--- config.mk ---
export PLATFORM = ihp-sg13g2
export DESIGN_NAME = memory_bus_bridge
export DESIGN_NICKNAME = d
export VERILOG_FILES = /design/src/rtl/memory_bus_bridge.sv
export SDC_FILE = /design/constraint.sdc
export NUM_CORES = 1
export LEC_CHECK = 0
export BUFFER_PORTS_ARGS = -buffer_cell sg13g2_buf_2
export CORE_MARGIN = 20
export CORE_UTILIZATION = 45
export CTS_CLUSTER_SIZE = 6
export DETAILED_ROUTE_END_ITERATION = 10
export PLACE_DENSITY = 0.77
export SYNTH_ARGS = -nofsm -noshare
export SYNTH_HDL_FRONTEND = slang
export SYNTH_SLANG_ARGS = --single-unit
--- constraint.sdc ---
create_clock -name clk_i -period 3.6 [get_ports clk_i]
set_input_delay 0.54 -clock clk_i [delete_from_list [all_inputs] [get_ports clk_i]]
set_output_delay 0.54 -clock clk_i [all_outputs]
set_load 0.005 [all_outputs]
--- src/rtl/memory_bus_bridge.sv ---
// memory_bus_bridge: runs one stage-1 memory access as a bus transaction, stalling the pipeline meanwhile
module memory_bus_bridge #(parameter int TIMEOUT_CYCLES = 255) (
  input  logic        clk_i,
  input  logic        rst_i,
  input  logic [29:0] ram_addr_i,
  input  logic [31:0] ram_wdata_i,
  input  logic [3:0]  ram_wen_i,
  input  logic        ram_ren_i,
  input  logic        ram_misaligned_i,
  output logic        stall_o,
  output logic [31:0] ram_data_o,
  output logic        fault_o,
  output logic        bus_valid_o,
  input  logic        bus_ready_i,
  output logic [29:0] bus_addr_o,
  output logic [31:0] bus_wdata_o,
  output logic [3:0]  bus_wen_o,
  output logic        bus_ren_o,
  input  logic        bus_rvalid_i,
  input  logic [31:0] bus_rdata_i,
  input  logic        bus_err_i
);
  typedef enum logic [1:0] {IDLE, CMD, RESP, DONE} state_t;
  state_t st, nxt;
  logic access, go, fault_q, tmo;
  assign access = ~rst_i & (ram_ren_i | (|ram_wen_i));
  assign go = access & ~ram_misaligned_i;
`ifdef DMEM_BRIDGE_TIMEOUT_EN
  logic [15:0] cnt;
  assign tmo = (st == CMD || st == RESP) && cnt == 16'(TIMEOUT_CYCLES - 1);
  always_ff @(posedge clk_i or posedge rst_i)
    if (rst_i) cnt <= '0;
    else cnt <= (st == CMD || st == RESP) ? cnt + 16'd1 : '0;
`else
  assign tmo = 1'b0;
`endif
  always_ff @(posedge clk_i or posedge rst_i)
    if (rst_i) st <= IDLE;
    else st <= nxt;
  always_comb begin
    nxt = st;
    stall_o = st == CMD || st == RESP;
    fault_o = st == DONE && fault_q;
    bus_valid_o = st == CMD;
    if (st == IDLE) begin
      nxt = go ? CMD : IDLE;
      stall_o = go;
      fault_o = access & ram_misaligned_i;
    end
    if (st == CMD) nxt = tmo ? DONE : bus_ready_i ? RESP : CMD;
    if (st == RESP) nxt = (bus_rvalid_i || tmo) ? DONE : RESP;
    if (st == DONE) nxt = IDLE;
  end
  always_ff @(posedge clk_i or posedge rst_i)
    if (rst_i) begin
      bus_addr_o <= '0;
      bus_wdata_o <= '0;
      bus_wen_o <= '0;
      bus_ren_o <= 1'b0;
      ram_data_o <= '0;
      fault_q <= 1'b0;
    end else begin
      if (st == IDLE && go) begin
        bus_addr_o <= ram_addr_i;
        bus_wdata_o <= ram_wdata_i;
        bus_wen_o <= ram_wen_i;
        bus_ren_o <= ram_ren_i & ~(|ram_wen_i);
      end
      if (st == RESP && bus_rvalid_i) begin
        ram_data_o <= (bus_ren_o && !bus_err_i) ? bus_rdata_i : '0;
        fault_q <= bus_err_i;
      end else if (tmo) begin
        ram_data_o <= '0;
        fault_q <= 1'b1;
      end
      if (st == DONE) fault_q <= 1'b0;
    end
endmodule

==> out/results.txt, run 1 <==
Synth area leader: dfrbpq_1
vias in the first global route: 3529
largest cells by area after synthesis: dfrbpq_1, mux2_1, nand2_1
# rows: 33
Final GP Congestion: 0.570
chip height: 170 um
wire length per cell: 29.7 um
I/O pin count: 207
post-route insts no fill: 567
Routed Antenna Nets: 0
kind of critical path: in -> reg
maximum vdd drop: 0.00842 V
post-synth cell types: 21
Placed Area: 9390 sq um
synthesized area per cell: 24.2 sq um
cell count after synthesis: 313
Hold EP: ram_data_o[14]$_DFFE_PP0P_
clk sinks: 102
DR vias/cell: 5.45
first-pass GRT wire length: 25.1 mm
cell mode on critical path: buf_1
R2R setup slack: 1.99 ns
n_taps: 0
Worst EP arrival: 1.94 ns
initial drt markers: 119
endpoints failing hold: 0
area grow syn2layout: 29.8%
crit end category: flip-flop
Initial Util: 47.0%
diode count: 0
Seq/Total Area, Yosys: 66.0%
Post-CTS Resized: 0
GR peak layer: Metal2
Syn Std Cell Area: 7570 sq um
commonest non-fill, non-tap cell in the layout: buf_2
Final Max Slew Viols: 0
r2r worst-path depth: 5
Lkg Pwr: 0.462 uW
hold depth: 2
CP max-delay cell: o21ai_1
Worst setup SP type: input port
Metal4 usage: 0.208%
failing checks: fanout limit
TritonCTS Buffers: 17
CP Max Fanout: 8
Least-Margin Pin Slew: 0.330 ns
Tmin final: 1.72 ns
layout cell share with drive strength beyond 1: 40.7%
TritonCTS clock tree: built
worst path cell trace: buf_2 > or4_1 > o21ai_1 > buf_1 > buf_1 > mux2_1
HPWL Detailed: 14.2 mm
Die Footprint: 28800 sq um
Reg2Reg Capture Point: bus_wdata_o[8]$_DFFE_PP0P_
Clock Skews: 0.00505 ns
largest net degree at the start of global routing: 17
I/O Buffers: 206
drt total wl: 16.8 mm
Metal2 Use GR: 19.7%
Final period util: 47.8%
final instance area: 9830 sq um
Skew-Pair Late Insertion Delay: 0.33 ns
Clock transition at path regs: 0.04 ns
Hold WC Path Type: reg -> reg
Post-route DRC: 0
DR vias: 3091
outcome: finished, violations left
Post-CTS Hold Fix Bufs: 0
GRT Metal3 Usage: 12.7%
Detailed Routing Iterations Pass 1: 4
H-tree Lvls: 4
antenna violations before repair: 0
PwrDens: 404 nW/um^2
GRT Util Overall: 7.94%
core area: 16100 sq um
postcts setup bufs: 0
Syn. warnings: 1
fin util: 61.0%
most frequent cells in the layout: buf_2, dfrbpq_1, nand2_1
Sum Neg Setup Slack: 0 ns
CTS max path bufs: 2
Synth top area share: 66.0%
RSZ-0062 raised after global routing: false
# setup viols final: 0
Final nets: 664
pins over their fanout limit: 1
Worst EP required: 3.81 ns
CTS root buf: buf_4
Worst path max stage delay: 0.30 ns
Fmax: 581 MHz
placed insts: 540
relative slew slack: 86.8%
die width: 170 um
FF-to-FF Start: st[1]$_DFF_PP0_
worst min-delay path startpoint: ram_data_o[14]$_DFFE_PP0P_
Yosys reg bits: 102
overflow left after global routing: 0
max-cap violations: 0
syn_nets: 418
-- cell type report --
class | count | area, sq um
inverter | 2 | 10.9
sequential | 102 | 5000
multi-input combinational | 191 | 2230
fill | 821 | 6270
clock inverter | 10 | 54.4
clock buffer | 17 | 392
timing repair buffer | 245 | 2150
-- metal layers --
metal	vias up	routed length [um]
Metal2	1409	8990
Metal5	-	0
Metal3	36	7540
Metal4	0	299
Metal1	1646	-
-- worst max-delay path by stage --
stage	end	slack, ns	depth (start not counted)	from
after CTS	bus_wdata_o[8]$_DFFE_PP0P_	1.87	6	ram_wen_i[0]
after floorplan	fault_o	0.63	3	rst_i
after detailed placement	bus_addr_o[26]$_DFFE_PP0P_	1.52	6	ram_wen_i[0]
after global placement	bus_wdata_o[5]$_DFFE_PP0P_	1.59	6	ram_wen_i[0]
final	bus_wdata_o[8]$_DFFE_PP0P_	1.88	6	ram_wen_i[0]
after global routing	bus_wdata_o[8]$_DFFE_PP0P_	1.78	6	ram_wen_i[0]
-- cell families after synthesis --
group | after synthesis | share of synthesized area (%)
flip-flops | 102 | 66.0
AND/OR/NAND/NOR | 84 | 8.72
multiplexers | 62 | 15.0
AO/OA/AOI/OAI | 45 | 5.65
buffers and inverters | 20 | 4.62
-- metrics by stage --
stage	hold slack [ns]	power, uW	setup WS (ns)
6_report	0.280	3980	1.88
5_1_grt	0.299	4170	1.78
4_1_cts	0.284	4020	1.87
3_5_place_dp	0.274	3400	1.52
3_3_place_gp	0.270	3370	1.59
2_1_floorplan	0.270	2860	0.630
-- critical path: cells and delay by family --
family	cells	cell delay, ns
multiplexers	1	0.21
buffers and inverters	3	0.61
AO/OA/AOI/OAI	1	0.30
AND/OR/NAND/NOR	1	0.27
-- registers in the layout, summed over array words and instances, names as in the netlist --
name,flops
ram_data_o,32
bus_addr_o,30
bus_wen_o,4
bus_ren_o,1
bus_wdata_o,32
fault_q,1
st,2
-- cell usage after synthesis, drive strengths merged --
cell and instances:
o21ai 36, nor4 1, nand3 2, nor2 3, nand2b 2, a22oi 1
nand3b 1, nand2 65, a21o 5, dfrbpq 102, and2 6, or4 1
nor2b 3, inv 2, mux2 62, a21oi 3, buf 18
-- report_power, final --
group / internal [uW] / switching [uW]
clock network: 343 / 272
registers: 2250 / 177
logic: 558 / 380
total: 3150 / 829
(Power assumes the default switching activity.)
==> run 2: changes to the inputs <==
==> constraint.sdc (replaced) <==
create_clock -name clk_i -period 1.7 [get_ports clk_i]
set_input_delay 0.255 -clock clk_i [delete_from_list [all_inputs] [get_ports clk_i]]
set_output_delay 0.255 -clock clk_i [all_outputs]
set_load 0.005 [all_outputs]
==> out/results.txt, run 2 (synthesized netlist as in run 1, its figures left out) <==
Routed Antenna Nets: 0
largest net degree at the start of global routing: 17
initial drt markers: 160
worst min-delay path startpoint: bus_rdata_i[26]
DR vias: 3092
drt total wl: 16.8 mm
FF-to-FF Start: st[0]$_DFF_PP0_
chip height: 170 um
crit end category: output pin
max-cap violations: 0
Least-Margin Pin Slew: 0.307 ns
maximum vdd drop: 0.00805 V
TritonCTS Buffers: 17
r2r worst-path depth: 5
TritonCTS clock tree: built
commonest non-fill, non-tap cell in the layout: buf_2
PwrDens: 853 nW/um^2
most frequent cells in the layout: buf_2, dfrbpq_1, nand2_1
postcts setup bufs: 0
failing checks: fanout limit
Skew-Pair Late Insertion Delay: 0.33 ns
relative slew slack: 87.8%
H-tree Lvls: 4
# setup viols final: 0
slack of the critical path: 0.398 ns
diode count: 0
GRT Util Overall: 7.88%
n_taps: 0
Final Max Slew Viols: 0
I/O Buffers: 206
antenna violations before repair: 0
Post-CTS Hold Fix Bufs: 0
Final nets: 668
R2R setup slack: 0.53 ns
RSZ-0062 raised after global routing: false
Worst setup SP type: flip-flop
Final GP Congestion: 0.574
vias in the first global route: 3388
Post-route DRC: 0
outcome: finished, violations left
wire length per cell: 29.5 um
Hold EP: ram_data_o[26]$_DFFE_PP0P_
crit path from: st[1]$_DFF_PP0_
pins over their fanout limit: 1
clk sinks: 102
Post-CTS Resized: 0
Reg2Reg Capture Point: bus_addr_o[16]$_DFFE_PP0P_
Hold WC Path Type: in -> reg
HPWL Detailed: 14.2 mm
Die Footprint: 28800 sq um
Worst EP required: 1.44 ns
Lkg Pwr: 0.457 uW
Sum Neg Setup Slack: 0 ns
hold depth: 3
CP Max Fanout: 8
area grow syn2layout: 30.6%
Worst EP arrival: 1.05 ns
Tmin final: 1.30 ns
Top Registers: bus_wdata_o: 32 flops, ram_data_o: 32 flops, bus_addr_o: 30 flops
DR vias/cell: 5.42
Detailed Routing Iterations Pass 1: 4
layout cell share with drive strength beyond 1: 41.5%
Initial Util: 47.0%
first-pass GRT wire length: 24.7 mm
kind of critical path: reg -> out
CTS root buf: buf_4
Final period util: 76.6%
# rows: 33
Clock transition at path regs: 0.04 ns
Fmax: 768 MHz
endpoints failing hold: 0
I/O pin count: 207
die width: 170 um
CTS max path bufs: 2
core area: 16100 sq um
overflow left after global routing: 0
setup slack at placement: 0.168 ns
Clock Skews: 0.00404 ns
-- run 2: changes by cell type in the layout (fill, tap and decap cells not counted) --
cell | previous run | this run
inv_1 | 12 | 11
buf_8 | 16 | 17
buf_2 | 206 | 209
inv_2 | 0 | 1
buf_4 | 1 | 2
buf_1 | 39 | 38
-- run 2: stage by stage --
| step | total power (uW) | hold WS, ns | utilization (%) | instances | area, sq um |
|---|---|---|---|---|---|
| after global placement | 7150 | 0.271 | 58.6 | 544 | 9450 |
| final | 8430 | 0.0908 | 61.4 | 571 | 9890 |
| after detailed placement | 7220 | 0.274 | 58.6 | 544 | 9450 |
| after floorplan | 6050 | 0.270 | - | 313 | 7580 |
| after CTS | 8530 | 0.0781 | 61.4 | 571 | 9890 |
| after global routing | 8840 | 0.0662 | 61.4 | 571 | 9890 |
-- run 2: how the worst max path moves through the flow --
stage / end / slack (ns)
finish: fault_o / 0.40
global route: fault_o / 0.29
CTS: fault_o / 0.39
floorplan: fault_o / 0.11
detailed placement: bus_addr_o[16]$_DFFE_PP0P_ / 0.17
global placement: bus_addr_o[25]$_DFFE_PP0P_ / 0.19
-- run 2: critical path, cell delays in order (launching register included) --
cell and delay [ns]:
dfrbpq_1 0.24, nor2_1 0.12, nand3_1 0.10, o21ai_1 0.14, buf_2 0.12
-- run 2: metal layers --
| metal | routed length [um] | part of all wire (%) | global-route usage (%) | up-vias |
|---|---|---|---|---|
| Metal1 | - | - | - | 1655 |
| Metal2 | 9460 | 56 | 20.5 | 1410 |
| Metal3 | 7320 | 43 | 12.0 | 27 |
| Metal4 | 72 | 0.43 | 0 | 0 |
| Metal5 | 0 | 0 | 0 | - |
-- run 2: area by class of cell --
| type | count | area [sq um] |
|---|---|---|
| inverter | 2 | 12.7 |
| timing repair buffer | 249 | 2210 |
| fill | 825 | 6210 |
| clock inverter | 10 | 54.4 |
| clock buffer | 17 | 392 |
| sequential | 102 | 5000 |
| multi-input combinational | 191 | 2230 |
-- run 2: power by group --
group	switching, uW	internal, uW	total [uW]
combinational	804	1200	2000
sequential	378	4760	5130
clock	572	727	1300
total	1750	6680	8430
==> run 3: changes to the inputs <==
--- a/config.mk
+++ b/config.mk
@@ -5,6 +5,7 @@
 export SDC_FILE = /design/constraint.sdc
 export NUM_CORES = 1
 export LEC_CHECK = 0
+export ABC_AREA = 1
 export BUFFER_PORTS_ARGS = -buffer_cell sg13g2_buf_2
 export CORE_MARGIN = 20
 export CORE_UTILIZATION = 45
==> constraint.sdc (replaced) <==
create_clock -name clk_i -period 1.35 [get_ports clk_i]
set_input_delay 0.2025 -clock clk_i [delete_from_list [all_inputs] [get_ports clk_i]]
set_output_delay 0.2025 -clock clk_i [all_outputs]
set_load 0.005 [all_outputs]
==> out/results.txt, run 3 <==
CP max-delay cell: dfrbpq_1
first-pass GRT wire length: 27.3 mm
CP Max Fanout: 4
Seq/Total Area, Yosys: 63.9%
hold depth: 3
Initial Util: 46.3%
diode count: 0
largest net degree at the start of global routing: 17
Seq. cell area: 5000 sq um
r2r worst-path depth: 6
main flop type after synthesis: dfrbpq_1
syn_nets: 558
slack of the critical path: 0.164 ns
vias in the first global route: 3976
GRT Util Overall: 8.38%
Worst setup SP type: flip-flop
die width: 172 um
RSZ-0062 raised after global routing: false
Clock transition at path regs: 0.04 ns
most frequent cells in the layout: buf_2, inv_1, dfrbpq_1
HPWL Detailed: 15.6 mm
post-synth cell types: 17
Least-Margin Pin Slew: 0.282 ns
pins over their fanout limit: 1
commonest non-fill, non-tap cell in the layout: buf_2
core area: 16900 sq um
Final nets: 818
CTS root buf: buf_4
H-tree Lvls: 4
cell count after synthesis: 453
Skew-Pair Late Insertion Delay: 0.33 ns
clk sinks: 102
placed insts: 694
chip height: 172 um
setup slack at placement: 0.0613 ns
DR vias: 3632
crit end category: output pin
initial drt markers: 152
kind of critical path: reg -> out
I/O pin count: 207
Final GP Congestion: 0.612
Worst EP arrival: 0.98 ns
worst path cell trace: nor2_2 > nand4_1 > o21ai_1 > buf_2
DR vias/cell: 5.04
Worst path max stage delay: 0.21 ns
Yosys reg bits: 102
Post-CTS Hold Fix Bufs: 0
TritonCTS Buffers: 17
layout cell share with drive strength beyond 1: 33.7%
Clock Skews: 0.00316 ns
Synth area leader: dfrbpq_1
Die Footprint: 29500 sq um
# setup viols final: 0
Hold WC Path Type: in -> reg
PwrDens: 930 nW/um^2
fillcell total: 877
largest cells by area after synthesis: dfrbpq_1, o21ai_1, inv_1
Final Max Slew Viols: 0
Tmin final: 1.19 ns
Final period util: 87.9%
# rows: 34
area grow syn2layout: 31.7%
Syn Std Cell Area: 7820 sq um
failing checks: fanout limit
Fmax: 843 MHz
wire length per cell: 25.5 um
multi-input logic area: 1860 sq um
Worst EP required: 1.15 ns
TritonCTS clock tree: built
Syn. warnings: 1
Top Registers: bus_wdata_o: 32 flops, ram_data_o: 32 flops, bus_addr_o: 30 flops
Post-synth top cells: inv_1, dfrbpq_1, o21ai_1
I/O Buffers: 206
relative slew slack: 88.8%
Lkg Pwr: 0.482 uW
antenna violations before repair: 0
Routed Antenna Nets: 0
CTS max path bufs: 2
endpoints failing hold: 0
overflow left after global routing: 0
maximum vdd drop: 0.0146 V
max-cap violations: 0
Synth top area share: 63.9%
R2R setup slack: 0.17 ns
n_taps: 0
synthesized area per cell: 17.3 sq um
Post-CTS Resized: 0
postcts setup bufs: 0
post-route insts no fill: 721
Sum Neg Setup Slack: 0 ns
drt total wl: 18.4 mm
Post-route DRC: 0
outcome: finished, violations left
most numerous cell in the Yosys netlist: inv_1
Detailed Routing Iterations Pass 1: 4
==> run 3: cell types whose count changed after synthesis, moves of 3 or more <==
| cell | delta |
|---|---|
| mux2_1 | -55 |
| buf_2 | +11 |
| buf_16 | -3 |
| nand2_1 | +7 |
| nand3_1 | +33 |
| buf_1 | -7 |
| inv_1 | +105 |
| buf_8 | +5 |
| a21o_1 | -4 |
| mux2_2 | -7 |
| o21ai_1 | +64 |
| and2_1 | -6 |
==> run 3: worst max-delay path: cells and delay by family, from the launching register on <==
family / cells / cell delay (ns)
compound gates: 1 / 0.07
buf+inv: 1 / 0.10
flops: 1 / 0.21
simple gates: 2 / 0.27
==> run 3: path summary, 6_finish.rpt <==
path | start | to
setup / recovery | st[0]$_DFF_PP0_ | fault_o
hold / removal | bus_rdata_i[5] | ram_data_o[5]$_DFFE_PP0P_
setup reg to reg | st[0]$_DFF_PP0_ | bus_wdata_o[5]$_DFFE_PP0P_
hold reg to reg | bus_addr_o[11]$_DFFE_PP0P_ | bus_addr_o[11]$_DFFE_PP0P_
max in group asynchronous | rst_i | bus_wdata_o[30]$_DFFE_PP0P_
min in group asynchronous | rst_i | bus_wdata_o[4]$_DFFE_PP0P_
==> run 3: through the flow <==
stage | hold slack [ns] | area (sq um) | power (uW) | utilization, %
3_5_place_dp | 0.281 | 9850 | 8010 | 58.3
6_report | 0.0407 | 10300 | 9580 | 60.9
5_1_grt | 0.0103 | 10300 | 10000 | 60.9
3_3_place_gp | 0.278 | 9850 | 7910 | 58.3
2_1_floorplan | 0.274 | 7830 | 6760 | -
4_1_cts | 0.0229 | 10300 | 9660 | 60.9
==> run 3: power by group <==
| part | internal, uW | total, uW | switching, uW |
|---|---|---|---|
| registers | 5540 | 5910 | 371 |
| logic | 1010 | 2030 | 1020 |
| clock network | 916 | 1640 | 723 |
| total | 7470 | 9580 | 2110 |
==> run 3: cells by family after synthesis <==
kind of cell | count (synthesis) | share of synthesized area (%)
buf+inv | 132 | 12.4
simple gates | 115 | 11.7
compound gates | 104 | 12.1
flops | 102 | 63.9
==> run 3: cell type report <==
cell class / count / area share [%]
inverters: 107 / 5.71
multi-input cells: 219 / 18.1
clock inverters: 10 / 0.528
flip-flops and latches: 102 / 48.5
repair buffers: 266 / 23.4
clock buffers: 17 / 3.80
==> run 3: per-layer routing <==
| layer | part of all wire [%] | routed length [um] | global-route usage, % |
|---|---|---|---|
| Metal5 | 0 | 0 | 0 |
| Metal2 | 51 | 9380 | 19.4 |
| Metal4 | 0.61 | 113 | 0 |
| Metal3 | 48 | 8920 | 14.6 |
